<file path="src/rtl/decode_issue_pkg.sv">
// decode_issue_pkg: shared widths for the decode-stage operand collector.
// REGSZ is the GPR width, XERCRSZ the XER/CR width.
package decode_issue_pkg;
    localparam int REGSZ   = 64;
    localparam int XERCRSZ = 32;
endpackage

</file>
<file path="src/rtl/decode_issue_if.sv">
// decode_issue_if: decode/bypass/EX signals around decode_issue.
// slave = decode_issue side, master = surrounding pipeline side.
interface decode_issue_if
    import decode_issue_pkg::*;
#(
    parameter int PAYLOAD_W = 96
);
    logic                 in_valid;
    logic [PAYLOAD_W-1:0] in_payload;
    logic                 in_need_a;
    logic                 in_need_b;
    logic                 in_need_c;
    logic                 in_need_xercr;
    logic                 in_stall;
    logic                 bp_enable;
    logic [REGSZ-1:0]     rf_a_val;
    logic [REGSZ-1:0]     rf_b_val;
    logic [REGSZ-1:0]     rf_c_val;
    logic [XERCRSZ-1:0]   rf_xercr_val;
    logic                 gpr_a_bypassed;
    logic                 gpr_b_bypassed;
    logic                 gpr_c_bypassed;
    logic [REGSZ-1:0]     gpr_a_bypass_val;
    logic [REGSZ-1:0]     gpr_b_bypass_val;
    logic [REGSZ-1:0]     gpr_c_bypass_val;
    logic                 xercr_bypassed;
    logic [XERCRSZ-1:0]   xercr_bypass_val;
    logic                 gpr_a_busy;
    logic                 gpr_b_busy;
    logic                 gpr_c_busy;
    logic                 xercr_busy;
    logic                 flush;
    logic                 out_valid;
    logic                 out_stall;
    logic [PAYLOAD_W-1:0] out_payload;
    logic [REGSZ-1:0]     out_op_a;
    logic [REGSZ-1:0]     out_op_b;
    logic [REGSZ-1:0]     out_op_c;
    logic [XERCRSZ-1:0]   out_xercr;
    logic [31:0]          stat_hazard_cycles;
    logic [31:0]          stat_backpressure_cycles;

    modport slave (
        input  in_valid, in_payload,
        input  in_need_a, in_need_b, in_need_c, in_need_xercr,
        output in_stall, bp_enable,
        input  rf_a_val, rf_b_val, rf_c_val, rf_xercr_val,
        input  gpr_a_bypassed, gpr_b_bypassed, gpr_c_bypassed,
        input  gpr_a_bypass_val, gpr_b_bypass_val, gpr_c_bypass_val,
        input  xercr_bypassed, xercr_bypass_val,
        input  gpr_a_busy, gpr_b_busy, gpr_c_busy, xercr_busy,
        input  flush, out_stall,
        output out_valid, out_payload,
        output out_op_a, out_op_b, out_op_c, out_xercr,
        output stat_hazard_cycles, stat_backpressure_cycles
    );

    modport master (
        output in_valid, in_payload,
        output in_need_a, in_need_b, in_need_c, in_need_xercr,
        input  in_stall, bp_enable,
        output rf_a_val, rf_b_val, rf_c_val, rf_xercr_val,
        output gpr_a_bypassed, gpr_b_bypassed, gpr_c_bypassed,
        output gpr_a_bypass_val, gpr_b_bypass_val, gpr_c_bypass_val,
        output xercr_bypassed, xercr_bypass_val,
        output gpr_a_busy, gpr_b_busy, gpr_c_busy, xercr_busy,
        output flush, out_stall,
        input  out_valid, out_payload,
        input  out_op_a, out_op_b, out_op_c, out_xercr,
        input  stat_hazard_cycles, stat_backpressure_cycles
    );
endinterface

</file>
<file path="src/rtl/decode_issue_operand.sv">
// decode_issue_operand: readiness and value select for one source operand.
// Ports: i_need/i_bypassed/i_busy, i_bypass_val, i_rf_val -> o_ready, o_val.
module decode_issue_operand #(
    parameter int W = 64
) (
    input  logic         i_need,
    input  logic         i_bypassed,
    input  logic         i_busy,
    input  logic [W-1:0] i_bypass_val,
    input  logic [W-1:0] i_rf_val,
    output logic         o_ready,
    output logic [W-1:0] o_val
);
    assign o_ready = !i_need || i_bypassed || !i_busy;

    // Unused operands are zeroed so EX never sees stale data.
    assign o_val = !i_need ? '0 :
                   (i_bypassed ? i_bypass_val : i_rf_val);
endmodule

</file>
<file path="src/rtl/decode_issue.sv">
// decode_issue: operand collector + one-entry issue register into EX.
// Ports: clk, reset (sync, active-high), io (decode_issue_if.slave).
// Optional macro DECODE_ISSUE_STATS_EN enables hazard/backpressure counters.
module decode_issue
    import decode_issue_pkg::*;
#(
    parameter int PAYLOAD_W = 96,
    parameter int RF_LAT_OK = 1
) (
    input logic           clk,
    input logic           reset,
    decode_issue_if.slave io
);
    // Only a combinational register file is supported.
    localparam bit LP_RF_COMB = (RF_LAT_OK == 1);

    logic                 w_rdy_a, w_rdy_b, w_rdy_c, w_rdy_x;
    logic [REGSZ-1:0]     w_val_a, w_val_b, w_val_c;
    logic [XERCRSZ-1:0]   w_val_x;
    logic                 w_all_rdy;
    logic                 w_space;
    logic                 w_fire;

    logic                 r_valid;
    logic [PAYLOAD_W-1:0] r_payload;
    logic [REGSZ-1:0]     r_op_a, r_op_b, r_op_c;
    logic [XERCRSZ-1:0]   r_xercr;

    decode_issue_operand #(.W(REGSZ)) u_op_a (
        .i_need(io.in_need_a), .i_bypassed(io.gpr_a_bypassed),
        .i_busy(io.gpr_a_busy), .i_bypass_val(io.gpr_a_bypass_val),
        .i_rf_val(io.rf_a_val), .o_ready(w_rdy_a), .o_val(w_val_a)
    );
    decode_issue_operand #(.W(REGSZ)) u_op_b (
        .i_need(io.in_need_b), .i_bypassed(io.gpr_b_bypassed),
        .i_busy(io.gpr_b_busy), .i_bypass_val(io.gpr_b_bypass_val),
        .i_rf_val(io.rf_b_val), .o_ready(w_rdy_b), .o_val(w_val_b)
    );
    decode_issue_operand #(.W(REGSZ)) u_op_c (
        .i_need(io.in_need_c), .i_bypassed(io.gpr_c_bypassed),
        .i_busy(io.gpr_c_busy), .i_bypass_val(io.gpr_c_bypass_val),
        .i_rf_val(io.rf_c_val), .o_ready(w_rdy_c), .o_val(w_val_c)
    );
    decode_issue_operand #(.W(XERCRSZ)) u_op_x (
        .i_need(io.in_need_xercr), .i_bypassed(io.xercr_bypassed),
        .i_busy(io.xercr_busy), .i_bypass_val(io.xercr_bypass_val),
        .i_rf_val(io.rf_xercr_val), .o_ready(w_rdy_x), .o_val(w_val_x)
    );

    assign w_all_rdy = w_rdy_a && w_rdy_b && w_rdy_c && w_rdy_x;
    assign w_space   = !r_valid || !io.out_stall;
    assign w_fire    = io.in_valid && !io.flush && w_all_rdy
                       && w_space && LP_RF_COMB;

    assign io.in_stall  = io.in_valid && !io.flush && !w_fire;
    assign io.bp_enable = io.in_valid;

    // Data moves only on fire, so a held packet is never disturbed.
    always_ff @(posedge clk) begin
        if (reset) begin
            r_valid   <= 1'b0;
            r_payload <= '0;
            r_op_a    <= '0;
            r_op_b    <= '0;
            r_op_c    <= '0;
            r_xercr   <= '0;
        end else if (io.flush) begin
            r_valid <= 1'b0;
        end else if (w_fire) begin
            r_valid   <= 1'b1;
            r_payload <= io.in_payload;
            r_op_a    <= w_val_a;
            r_op_b    <= w_val_b;
            r_op_c    <= w_val_c;
            r_xercr   <= w_val_x;
        end else if (r_valid && !io.out_stall) begin
            r_valid <= 1'b0;
        end
    end

    assign io.out_valid   = r_valid;
    assign io.out_payload = r_payload;
    assign io.out_op_a    = r_op_a;
    assign io.out_op_b    = r_op_b;
    assign io.out_op_c    = r_op_c;
    assign io.out_xercr   = r_xercr;

`ifdef DECODE_ISSUE_STATS_EN
    logic        w_hazard;
    logic        w_backp;
    logic [31:0] r_hazard_cnt;
    logic [31:0] r_backp_cnt;

    // A cycle that is both hazard and backpressure counts as hazard.
    assign w_hazard = io.in_valid && !io.flush && !w_all_rdy;
    assign w_backp  = io.in_valid && w_all_rdy && !w_space && !w_hazard;

    always_ff @(posedge clk) begin
        if (reset) begin
            r_hazard_cnt <= '0;
            r_backp_cnt  <= '0;
        end else begin
            if (w_hazard) r_hazard_cnt <= r_hazard_cnt + 32'd1;
            if (w_backp)  r_backp_cnt  <= r_backp_cnt + 32'd1;
        end
    end

    assign io.stat_hazard_cycles       = r_hazard_cnt;
    assign io.stat_backpressure_cycles = r_backp_cnt;
`else
    assign io.stat_hazard_cycles       = 32'd0;
    assign io.stat_backpressure_cycles = 32'd0;
`endif
endmodule

</file>
<file path="src/flat_wrapper.sv">
// flat-port wrapper written by rule: the top's interface ports become plain ports
module decode_issue_flat import decode_issue_pkg::*;
#(
    parameter int PAYLOAD_W = 96,
    parameter int RF_LAT_OK = 1
)
  (clk, reset, io_in_valid, io_in_payload, io_in_need_a, io_in_need_b, io_in_need_c, io_in_need_xercr, io_in_stall, io_bp_enable, io_rf_a_val, io_rf_b_val, io_rf_c_val, io_rf_xercr_val, io_gpr_a_bypassed, io_gpr_b_bypassed, io_gpr_c_bypassed, io_gpr_a_bypass_val, io_gpr_b_bypass_val, io_gpr_c_bypass_val, io_xercr_bypassed, io_xercr_bypass_val, io_gpr_a_busy, io_gpr_b_busy, io_gpr_c_busy, io_xercr_busy, io_flush, io_out_stall, io_out_valid, io_out_payload, io_out_op_a, io_out_op_b, io_out_op_c, io_out_xercr, io_stat_hazard_cycles, io_stat_backpressure_cycles);
  decode_issue_if #(.PAYLOAD_W(PAYLOAD_W)) io_i ();
  input logic clk;
  input logic reset;
  input wire logic [$bits(io_i.in_valid)-1:0] io_in_valid;
  input wire logic [$bits(io_i.in_payload)-1:0] io_in_payload;
  input wire logic [$bits(io_i.in_need_a)-1:0] io_in_need_a;
  input wire logic [$bits(io_i.in_need_b)-1:0] io_in_need_b;
  input wire logic [$bits(io_i.in_need_c)-1:0] io_in_need_c;
  input wire logic [$bits(io_i.in_need_xercr)-1:0] io_in_need_xercr;
  output wire logic [$bits(io_i.in_stall)-1:0] io_in_stall;
  output wire logic [$bits(io_i.bp_enable)-1:0] io_bp_enable;
  input wire logic [$bits(io_i.rf_a_val)-1:0] io_rf_a_val;
  input wire logic [$bits(io_i.rf_b_val)-1:0] io_rf_b_val;
  input wire logic [$bits(io_i.rf_c_val)-1:0] io_rf_c_val;
  input wire logic [$bits(io_i.rf_xercr_val)-1:0] io_rf_xercr_val;
  input wire logic [$bits(io_i.gpr_a_bypassed)-1:0] io_gpr_a_bypassed;
  input wire logic [$bits(io_i.gpr_b_bypassed)-1:0] io_gpr_b_bypassed;
  input wire logic [$bits(io_i.gpr_c_bypassed)-1:0] io_gpr_c_bypassed;
  input wire logic [$bits(io_i.gpr_a_bypass_val)-1:0] io_gpr_a_bypass_val;
  input wire logic [$bits(io_i.gpr_b_bypass_val)-1:0] io_gpr_b_bypass_val;
  input wire logic [$bits(io_i.gpr_c_bypass_val)-1:0] io_gpr_c_bypass_val;
  input wire logic [$bits(io_i.xercr_bypassed)-1:0] io_xercr_bypassed;
  input wire logic [$bits(io_i.xercr_bypass_val)-1:0] io_xercr_bypass_val;
  input wire logic [$bits(io_i.gpr_a_busy)-1:0] io_gpr_a_busy;
  input wire logic [$bits(io_i.gpr_b_busy)-1:0] io_gpr_b_busy;
  input wire logic [$bits(io_i.gpr_c_busy)-1:0] io_gpr_c_busy;
  input wire logic [$bits(io_i.xercr_busy)-1:0] io_xercr_busy;
  input wire logic [$bits(io_i.flush)-1:0] io_flush;
  input wire logic [$bits(io_i.out_stall)-1:0] io_out_stall;
  output wire logic [$bits(io_i.out_valid)-1:0] io_out_valid;
  output wire logic [$bits(io_i.out_payload)-1:0] io_out_payload;
  output wire logic [$bits(io_i.out_op_a)-1:0] io_out_op_a;
  output wire logic [$bits(io_i.out_op_b)-1:0] io_out_op_b;
  output wire logic [$bits(io_i.out_op_c)-1:0] io_out_op_c;
  output wire logic [$bits(io_i.out_xercr)-1:0] io_out_xercr;
  output wire logic [$bits(io_i.stat_hazard_cycles)-1:0] io_stat_hazard_cycles;
  output wire logic [$bits(io_i.stat_backpressure_cycles)-1:0] io_stat_backpressure_cycles;
  assign io_i.in_valid = io_in_valid;
  assign io_i.in_payload = io_in_payload;
  assign io_i.in_need_a = io_in_need_a;
  assign io_i.in_need_b = io_in_need_b;
  assign io_i.in_need_c = io_in_need_c;
  assign io_i.in_need_xercr = io_in_need_xercr;
  assign io_in_stall = io_i.in_stall;
  assign io_bp_enable = io_i.bp_enable;
  assign io_i.rf_a_val = io_rf_a_val;
  assign io_i.rf_b_val = io_rf_b_val;
  assign io_i.rf_c_val = io_rf_c_val;
  assign io_i.rf_xercr_val = io_rf_xercr_val;
  assign io_i.gpr_a_bypassed = io_gpr_a_bypassed;
  assign io_i.gpr_b_bypassed = io_gpr_b_bypassed;
  assign io_i.gpr_c_bypassed = io_gpr_c_bypassed;
  assign io_i.gpr_a_bypass_val = io_gpr_a_bypass_val;
  assign io_i.gpr_b_bypass_val = io_gpr_b_bypass_val;
  assign io_i.gpr_c_bypass_val = io_gpr_c_bypass_val;
  assign io_i.xercr_bypassed = io_xercr_bypassed;
  assign io_i.xercr_bypass_val = io_xercr_bypass_val;
  assign io_i.gpr_a_busy = io_gpr_a_busy;
  assign io_i.gpr_b_busy = io_gpr_b_busy;
  assign io_i.gpr_c_busy = io_gpr_c_busy;
  assign io_i.xercr_busy = io_xercr_busy;
  assign io_i.flush = io_flush;
  assign io_i.out_stall = io_out_stall;
  assign io_out_valid = io_i.out_valid;
  assign io_out_payload = io_i.out_payload;
  assign io_out_op_a = io_i.out_op_a;
  assign io_out_op_b = io_i.out_op_b;
  assign io_out_op_c = io_i.out_op_c;
  assign io_out_xercr = io_i.out_xercr;
  assign io_stat_hazard_cycles = io_i.stat_hazard_cycles;
  assign io_stat_backpressure_cycles = io_i.stat_backpressure_cycles;
  decode_issue #(.PAYLOAD_W(PAYLOAD_W), .RF_LAT_OK(RF_LAT_OK)) u_core (.clk(clk), .reset(reset), .io(io_i));
endmodule
</file>
<file path="config.mk">
export PLATFORM = asap7
export DESIGN_NAME = decode_issue_flat
export DESIGN_NICKNAME = d
export VERILOG_FILES = /design/src/rtl/decode_issue_pkg.sv /design/src/rtl/decode_issue_if.sv /design/src/rtl/decode_issue_operand.sv /design/src/rtl/decode_issue.sv /design/src/flat_wrapper.sv
export SDC_FILE = /design/constraint.sdc
export NUM_CORES = 1
export LEC_CHECK = 0
export BUFFER_PORTS_ARGS = -buffer_cell BUFx2_ASAP7_75t_R
export CAP_MARGIN = 20
export CORE_AREA = 1.5 1.5 31.3 31.5
export CORNER = BC
export CTS_BUF_LIST = BUFx2_ASAP7_75t_R
export DETAILED_ROUTE_END_ITERATION = 10
export DIE_AREA = 0 0 32.8 33
export SYNTH_ARGS = -nofsm -noshare
export SYNTH_HDL_FRONTEND = slang
export SYNTH_HIERARCHICAL = 1
export SYNTH_MINIMUM_KEEP_SIZE = 0
export SYNTH_SLANG_ARGS = --single-unit
</file>
<file path="constraint.sdc">
# times in ps, capacitances in fF
create_clock -name clk -period 960 [get_ports clk]
set_clock_uncertainty 15 [all_clocks]
set_input_delay 288 -clock clk [delete_from_list [all_inputs] [get_ports clk]]
set_output_delay 288 -clock clk [all_outputs]
set_load 2 [all_outputs]
</file>
==> results of run 1 <==
==> synthesized netlist by cell type <==
library cell  count  share of area [%]
AND2x2          441                 15
AND2x4            7               0.39
AND3x1            1              0.033
AND4x1            2              0.078
AO21x1          544                 18
AOI22x1           1              0.056
BUFx12f           3               0.30
BUFx2           165                4.6
BUFx3            23               0.77
BUFx4f            1              0.045
BUFx6f           85                4.7
BUFx8             2               0.13
DFFHQNx1        321                 36
INVx1           327                5.5
INVx2             1              0.022
INVx4             1              0.033
NAND2x2           1              0.056
NAND3x1           4               0.25
NOR2x1            1              0.033
OA211x2         320                 14
OR3x1             1              0.033
TIELOx1           1              0.017
==> layout make-up <==
type                    instances  area, sq um  area share, %
clock buffers                  87        6.342          1.987
clock inverters                12       0.7727         0.2421
inverters                     329        14.48          4.537
multi-input cells            1323        125.9          39.46
flip-flops and latches        321        93.60          29.33
well taps                     276        8.048          2.522
tie cells                      64        2.799         0.8772
repair buffers                907        67.17          21.05
==> cell usage in the layout, fill, tap and decap left out <==
cell      instances
BUFx2           970
AO21x1          544
AND2x2          441
INVx1           326
DFFHQNx1        321
OA211x2         320
TIELOx1          64
BUFx3            18
INVx2             9
AND2x4            7
INVx3             4
BUFx6f            4
NAND3x1           4
INVx4             2
BUFx16f           2
AND4x2            1
NAND2x2           1
AND3x1            1
NOR2x1            1
AND4x1            1
AOI22x1           1
OR3x1             1
==> power by group through the flow <==
stage | sequential [mW] | clock (mW) | combinational [mW]
floorplan | 0.578 | 0 | 0.279
global placement | 0.578 | 0 | 0.371
detailed placement | 0.578 | 0 | 0.371
CTS | 0.559 | 0.326 | 0.372
global route | 0.560 | 0.346 | 0.390
finish | 0.559 | 0.318 | 0.373
==> per-layer routing <==
metal / GRT usage (%) / up-vias / wire [um]
M2: 20.37 / 11632 / 3329
M1: - / 8821 / -
M3: 16.15 / 1760 / 3656
M4: 6.786 / 572 / 1463
M5: 4.389 / 10 / 783
M6: 0 / 2 / 3
M7: 0 / - / 0
==> worst max-delay path, cell delays in order <==
cell	delay, ps
BUFx2	11
BUFx3	33
NAND3x1	45
AND4x2	60
NAND2x2	14
AND3x1	17
BUFx2	15
==> state kept, by name (all words and copies together) (netlist names) <==
register / cells
u_core/io.out_op_a: 64
u_core/io.out_op_b: 64
u_core/io.out_op_c: 64
u_core/io.out_payload: 96
u_core/io.out_valid: 1
u_core/io.out_xercr: 32
==> per-stage QoR <==
step | cells | util [%] | setup slack (ps)
3_5_place_dp | 3219 | 35.27 | 145.5
6_report | 3319 | 36.11 | 136.6
3_3_place_gp | 3218 | 35.24 | 145.2
4_1_cts | 3318 | 36.08 | 144.3
5_1_grt | 3319 | 36.11 | 126.3
2_1_floorplan | 2316 | - | 239.1
==> path summary, 6_finish.rpt <==
check / start / end / slack, ps / depth (start not counted)
max: io_in_need_a / io_in_stall / 137 / 7
min: u_core/io.out_payload[77] / u_core/io.out_payload[77] / 35 / 2
max reg2reg: u_core/io.out_valid / u_core/io.out_op_c[62] / 509 / 5
min reg2reg: u_core/io.out_payload[77] / u_core/io.out_payload[77] / 35 / 2
==> kinds of logic after synthesis <==
family | count (synthesis) | synth area share, %
buffers and inverters | 608 | 16.10
AOI/OAI and AO/OA | 865 | 32.50
and+or+nand+nor | 458 | 15.61
other | 1 | 0.01671
DFF | 321 | 35.77
==> metrics.txt, run 1 <==
Worst Hold Class=reg -> reg; Clock Latency Late Sink=82 ps; DR DRC count=0; die area=1082 sq um; Peak VDD IR=0.9324 mV; crit start category=input port; final hold slack=35.08 ps; vias in the first global route=20,728; starting DRC count in detailed routing=590; final wirelength=9236 um; critical path class=in -> out; Finished Cell Area=319.1 sq um; final antenna-violating net count=0; Post-Syn Area=261.7 sq um; failing checks=slew limit; hold_buf cts=0; detailed placement HPWL=6886 um; Initial Util=29.61%; fin crit period=823.4 ps; Final Cycle Share=85.77%; syn_area_per_cell=0.1162 sq um; setup bufs post-CTS=0; Net Switching=375.5 uW; Via density=6.869; fraction of layout cells with a size suffix above 1=58.46%; leakage power total=210.4 nW; Die Y=33 um; Synth Warn #=37; total track usage=9.576%; Clock power frac=25.4%; layout filler cell count=4,612; number of cell rows=110; Combinational Power Share=29.8%; max cap viols=0; Seq pwr share=44.7%; Core Region=883.7 sq um; Cell variety after synth=22; clk sinks=321; largest net degree at the start of global routing=131; Setup crit end kind=output pin; Arr. time, crit path=520 ps; Max Freq=1214 MHz; final hold violations=0; CTS tree=built; io pins=948; dpl cell area=311.7 sq um; Int Pwr=874.7 uW; synthesis-stage register bit count=321; Layout area overhead=21.95%; worst-path fanout max=65; H-tree depth=2; Slew HR=-25.13%; clk buf depth=3; port bufs=883; Final nets=3,565; Final GP Congestion=0.6049; DRT Pass-1 Iters=4; outcome=finished with violations; Vias=22,797; Final Max Slew Viols=52; total CTS buffers=58; # setup viols final=0; Clk pin slew, worst setup/hold paths=18 ps; power per cell area=3918 nW/um^2; die width=32.80 um; # diodes=0; first-pass GRT wire length=12,840 um; grt total ovfl=0; RSZ-0062 raised after global routing=no; Wirelength per Cell=2.783 um; Total Neg Setup Slack=0 ps; worst-margin pin slew=400.4 ps; Critical Path RT=657 ps; total power=1.250 mW; switching portion of total power=30.03%; Synth Instances=2,253; register area share after synthesis=35.77%; root buffer cell=BUFx2; post-CTS sizing=0
Note: power is estimated with default switching activity, not from simulation.
==> inputs of run 2 (changes only) <==
==> constraint.sdc (replaced) <==
# times in ps, capacitances in fF
create_clock -name clk -period 960 [get_ports clk]
set_clock_uncertainty 15 [all_clocks]
set_input_delay 96 -clock clk [delete_from_list [all_inputs] [get_ports clk]]
set_output_delay 96 -clock clk [all_outputs]
set_load 2 [all_outputs]
==> run 2 against run 1 <==
Net effect: the run still ends with slew limit unresolved; clock power increased by 2%; first-iteration DRC count increased by 6.6%; sequential power about the same; fmax increased by 35%; wire length decreased by 0.11%; count of clock-buffer cells in the layout increased by 3; sequential share of layout area increased by 0.051 points; combinational power about the same; critical path type is now in -> reg; largest cell class unchanged.
==> metrics.txt, run 2 (same netlist as run 1, synthesis figures left out) <==
Net Switching=376.8 uW; power per cell area=3942 nW/um^2; die width=32.80 um; crit path to=u_core/io.out_xercr[29]; worst path cell trace=BUFx2 -> INVx1 -> BUFx3 -> NAND3x1 -> AND4x2 -> NAND2x2 -> BUFx6f -> BUFx3 -> OA211x2; Int Pwr=878.8 uW; fraction of layout cells with a size suffix above 1=58.38%; total CTS buffers=58; worst-margin pin slew=371.9 ps; final hold violations=0; Layout area overhead=21.74%; Seq pwr share=44.5%; fin crit period=611.1 ps; total power=1.256 mW; Total Neg Setup Slack=0 ps; Vias=22,715; r2r setup slk=541 ps; worst-path fanout max=107; Slowest cell on crit path=BUFx3; largest net degree at the start of global routing=169; Final nets=3,558; number of cell rows=110; final wirelength=9226 um; max cap viols=0; Peak VDD IR=0.9380 mV; DRT Pass-1 Iters=5; starting DRC count in detailed routing=629; wl on M2=3316 um; RSZ-0062 raised after global routing=no; Initial Util=29.61%; Clk pin slew, worst setup/hold paths=18 ps; Critical Path RT=1020 ps; H-tree depth=2; post-CTS sizing=0; critical path class=in -> reg; Setup crit end kind=flop; Core Region=883.7 sq um; leakage power total=209.9 nW; Wirelength per Cell=2.785 um; Final Cycle Share=63.65%; Max Freq=1636 MHz; first-pass GRT wire length=12,860 um; commonest non-fill, non-tap cell in the layout=BUFx2; detailed placement HPWL=6882 um; hold_buf cts=0; # diodes=0; Combinational Power Share=29.7%; Arr. time, crit path=671 ps; Worst Hold Class=in -> reg; DR DRC count=0; max reg flops=96; total track usage=9.575%; Die Y=33 um; CP startpoint=io_gpr_a_bypassed; Crit path depth=9; setup bufs post-CTS=0; wire length on M3=3612 um; final antenna-violating net count=0; delay-heaviest family, CP=buffers and inverters; vias in the first global route=20,574; Buf+Inv Stages, Crit Path=5; failing checks=slew limit; grt total ovfl=0; io pins=948; clk buf depth=3; most frequent CP cell=BUFx3; most frequent cells in the layout=BUFx2 (973), AO21x1 (544), AND2x2 (441); Clock Latency Late Sink=82 ps; outcome=finished with violations; die area=1082 sq um; root buffer cell=BUFx2; Slew HR=-16.21%; CP peak stage delay=64 ps; clk sinks=321; Clock power frac=25.7%; port bufs=883; Reg2Reg Depth=5; r2r endpoint=u_core/io.out_xercr[29]; RR Startpoint=u_core/io.out_valid; Final GP Congestion=0.6368; switching portion of total power=30.00%; hold_sp=io_flush; Final Max Slew Viols=73; Via density=6.856; crit start category=input port; M4 wire length=1483 um; # setup viols final=0; CTS tree=built
-- run 2: power groups by stage --
stage	clock (mW)	sequential (mW)	combinational, mW
detailed placement	0	0.578	0.371
CTS	0.328	0.559	0.372
floorplan	0	0.578	0.279
finish	0.323	0.559	0.373
global route	0.348	0.560	0.390
global placement	0	0.578	0.371
-- run 2: per-stage QoR --
stage | cells | utilization, % | instance area, sq um | hold slack, ps | setup slack [ps]
final | 3313 | 36.05 | 318.6 | 14.62 | 348.9
after global routing | 3313 | 36.05 | 318.6 | 0.5815 | 379.5
after CTS | 3312 | 36.02 | 318.3 | 2.754 | 421.9
after detailed placement | 3212 | 35.20 | 311.0 | 34.58 | 361.2
after global placement | 3212 | 35.20 | 311.0 | 34.96 | 383.0
after floorplan | 2316 | - | 264.5 | 32.73 | 623.1
-- run 2: per-layer routing --
layer	vias to the layer above	part of all wire, %	track usage [%]
M7	-	0	0
M6	2	0	0
M5	4	8.8	4.518
M4	600	16	6.810
M3	1874	39	15.96
M2	11427	36	20.46
M1	8808	-	-
-- run 2: worst min-delay path, cell delays in order --
cell and delay (ps):
BUFx2 12, OR3x1 11, INVx1 5
-- run 2: cell type report --
class	count	area [sq um]
Multi-Input combinational cell	1323	125.9
Clock inverter	10	0.6707
Timing Repair Buffer	900	66.50
Clock buffer	90	6.561
Fill cell	4489	565.1
Inverter	329	14.48
Tie cell	64	2.799
Tap cell	276	8.048
Sequential cell	321	93.60
-- run 2: how the worst min path moves through the flow --
stage / to / slack [ps] / depth (start not counted)
final: u_core/io.out_valid / 15 / 3
after CTS: u_core/io.out_valid / 3 / 3
after global placement: u_core/io.out_payload[77] / 35 / 2
after floorplan: u_core/io.out_payload[77] / 33 / 2
after global routing: u_core/io.out_valid / 0.6 / 3
after detailed placement: u_core/io.out_payload[77] / 35 / 2
==> inputs of run 3 (changes only) <==
ABC_AREA = 1   (was not set)
CORE_AREA = not set   (was 1.5 1.5 31.3 31.5)
CORE_MARGIN = 1.5   (was not set)
CORE_UTILIZATION = 40   (was not set)
DIE_AREA = not set   (was 0 0 32.8 33)
PLACE_DENSITY = 0.69   (was not set)
clock period = 550 ps   (was 960 ps; I/O delays follow)
==> run 3 against run 2 <==
Net effect: hold slack lost 2.4 ps; non-clock buffer count rose by 1357; total power grew 94%; the flow still finishes with violations (slew limit); count of clock-buffer cells in the layout stayed put; wire length grew 27%; die area increased by 0.54%; sequential power is 66% higher; register-to-register slack worse by 360 ps; via count rose by 42%; critical path depth decreased by 1; largest power group unchanged; synthesized cell count grew 16%; critical path type is now in -> out.
==> metrics.txt, run 3 <==
outcome=finished with violations; failing checks=slew limit; hold_buf cts=740; Final Max Slew Viols=16; CTS tree=built; area leader, netlist=DFFHQNx1; leakage power total=320.9 nW; worst-margin pin slew=349.7 ps; critical path class=in -> out; Reg2Reg Depth=8; die width=32.99 um; Max Freq=2411 MHz; RSZ-0062 raised after global routing=no; Critical Path RT=480 ps; Synth Instances=2,620; detailed placement HPWL=8069 um; syn_area_per_cell=0.1373 sq um; simple-gate share of the synthesized area=32.02%; final hold violations=0; max reg flops=96; count leader, synth=OAI21x1; Finished Cell Area=509.6 sq um; setup bufs post-CTS=0; Core Region=890.1 sq um; # diodes=0; # setup viols final=0; worst-path fanout max=33; post-synthesis adder-cell area fraction=0%; starting DRC count in detailed routing=420; commonest cells in the netlist=OAI21x1 (544), NOR2x2 (385), INVx1 (323), NAND3x1 (323); total CTS buffers=59; fin crit period=414.7 ps; DRT Pass-1 Iters=6; Final nets=5,244; ys flop type=DFFHQNx1; H-tree depth=2; FFs w/ async S/R, synth=0%; Synth top area share=26.02%; vias in the first global route=27,607; hold_sp=io_rf_b_val[22]; Wirelength per Cell=2.339 um; most frequent cells in the layout=BUFx2 (2,276), OAI21x1 (544), NOR2x2 (387); clk sinks=321; M4 wire length=1664 um; grt total ovfl=0; DR DRC count=0; Vias=32,316; Die Y=32.99 um; Layout area overhead=41.66%; dpl cell area=407.1 sq um; power per cell area=4770 nW/um^2; Post-Syn Area=359.7 sq um; fraction of layout cells with a size suffix above 1=58.41%; ranking of synthesized cells by area=DFFHQNx1 (26%), OAI21x1 (18%), NOR2x2 (16%), NAND3x1 (14%), AOI21x1 (10%); max cap viols=0; total track usage=11.68%; root buffer cell=BUFx2; Final Core Density=57.25%; post-synthesis compound-gate area fraction=28.05%; Initial Util=40.41%; Clk pin slew, worst setup/hold paths=21 ps; Worst Hold Class=in -> reg; first-pass GRT wire length=15,930 um; wl on M2=3805 um; CP startpoint=io_xercr_bypassed; Worst Hold Path Cells=7; Peak VDD IR=1.803 mV; final wirelength=11,700 um; Final GP Congestion=0.6040; Clock Latency Late Sink=85 ps; wire length on M3=5404 um; largest net degree at the start of global routing=98; largest family of logic cells by synthesized area=simple AND/OR/NAND/NOR gates; die area=1088 sq um; Slew HR=-9.273%; port bufs=883; Arr. time, crit path=345 ps; crit start category=input port; Synth Warn #=37; Total Neg Setup Slack=0 ps; io pins=948; clk buf depth=3; post-CTS sizing=0; pre-CTS WS=118.7 ps; Cell variety after synth=23; RR Startpoint=u_core/io.out_valid; Final Cycle Share=75.40%; number of cell rows=110; synthesis-stage register bit count=321; post-route worst setup slack=135.3 ps; total power=2.431 mW; Via density=6.462; register area share after synthesis=26.02%; commonest non-fill, non-tap cell in the layout=BUFx2; final antenna-violating net count=0; post-synthesis xor/xnor area fraction=0%; Setup crit end kind=output pin
[run 3: cells by family (layout without fill, tap and decap cells)]
group                  after synthesis  count (layout)
AO/OA/AOI/OAI                      865             865
other                                1              64
AND/OR/NAND/NOR                    787             787
flip-flops                         321             321
buffers and inverters              646            2688
[run 3: cell type report]
| type | instances | area [sq um] |
|---|---|---|
| inverter | 328 | 14.64 |
| multi-input combinational | 1652 | 216.2 |
| sequential | 321 | 93.60 |
| tie | 64 | 2.799 |
| clock buffer | 90 | 6.561 |
| timing repair buffer | 2257 | 166.8 |
| fill | 3866 | 380.5 |
| clock inverter | 13 | 0.8748 |
| tap | 276 | 8.048 |
[run 3: path summary, 6_finish.rpt]
kind	endpoint	slack, ps
max reg2reg	u_core/io.out_payload[78]	185
min reg2reg	u_core/io.out_xercr[5]	28
max	io_in_stall	135
min	u_core/io.out_op_b[22]	12
[run 3: through the flow]
step | instances | hold slack, ps
floorplan | 2683 | 33.06
global route | 5001 | 0.2603
detailed placement | 3594 | 28.34
global placement | 3594 | 28.02
CTS | 4437 | -19.62
finish | 5001 | 12.24
[run 3: routing by layer]
metal / global-route usage (%) / part of all wire [%] / vias up
M4: 6.442 / 14 / 655
M7: 0 / 0 / -
M5: 4.571 / 7.0 / 4
M1: - / - / 12503
M3: 21.95 / 46 / 2398
M6: 0 / 0.017 / 0
M2: 24.56 / 33 / 16756
[run 3: critical path, cell delays in order]
cell and delay, ps:
BUFx2 68, INVx11 51, NAND3x2 14, NAND2x1 18, NOR2x2 37, NAND2x1 31
AND2x2 18, BUFx2 16
[run 3: power breakdown]
part	leakage (nW)	internal [mW]	switching, mW
registers	52.8	0.920	0.00824
clock network	4.47	0.223	0.354
logic	264	0.393	0.533
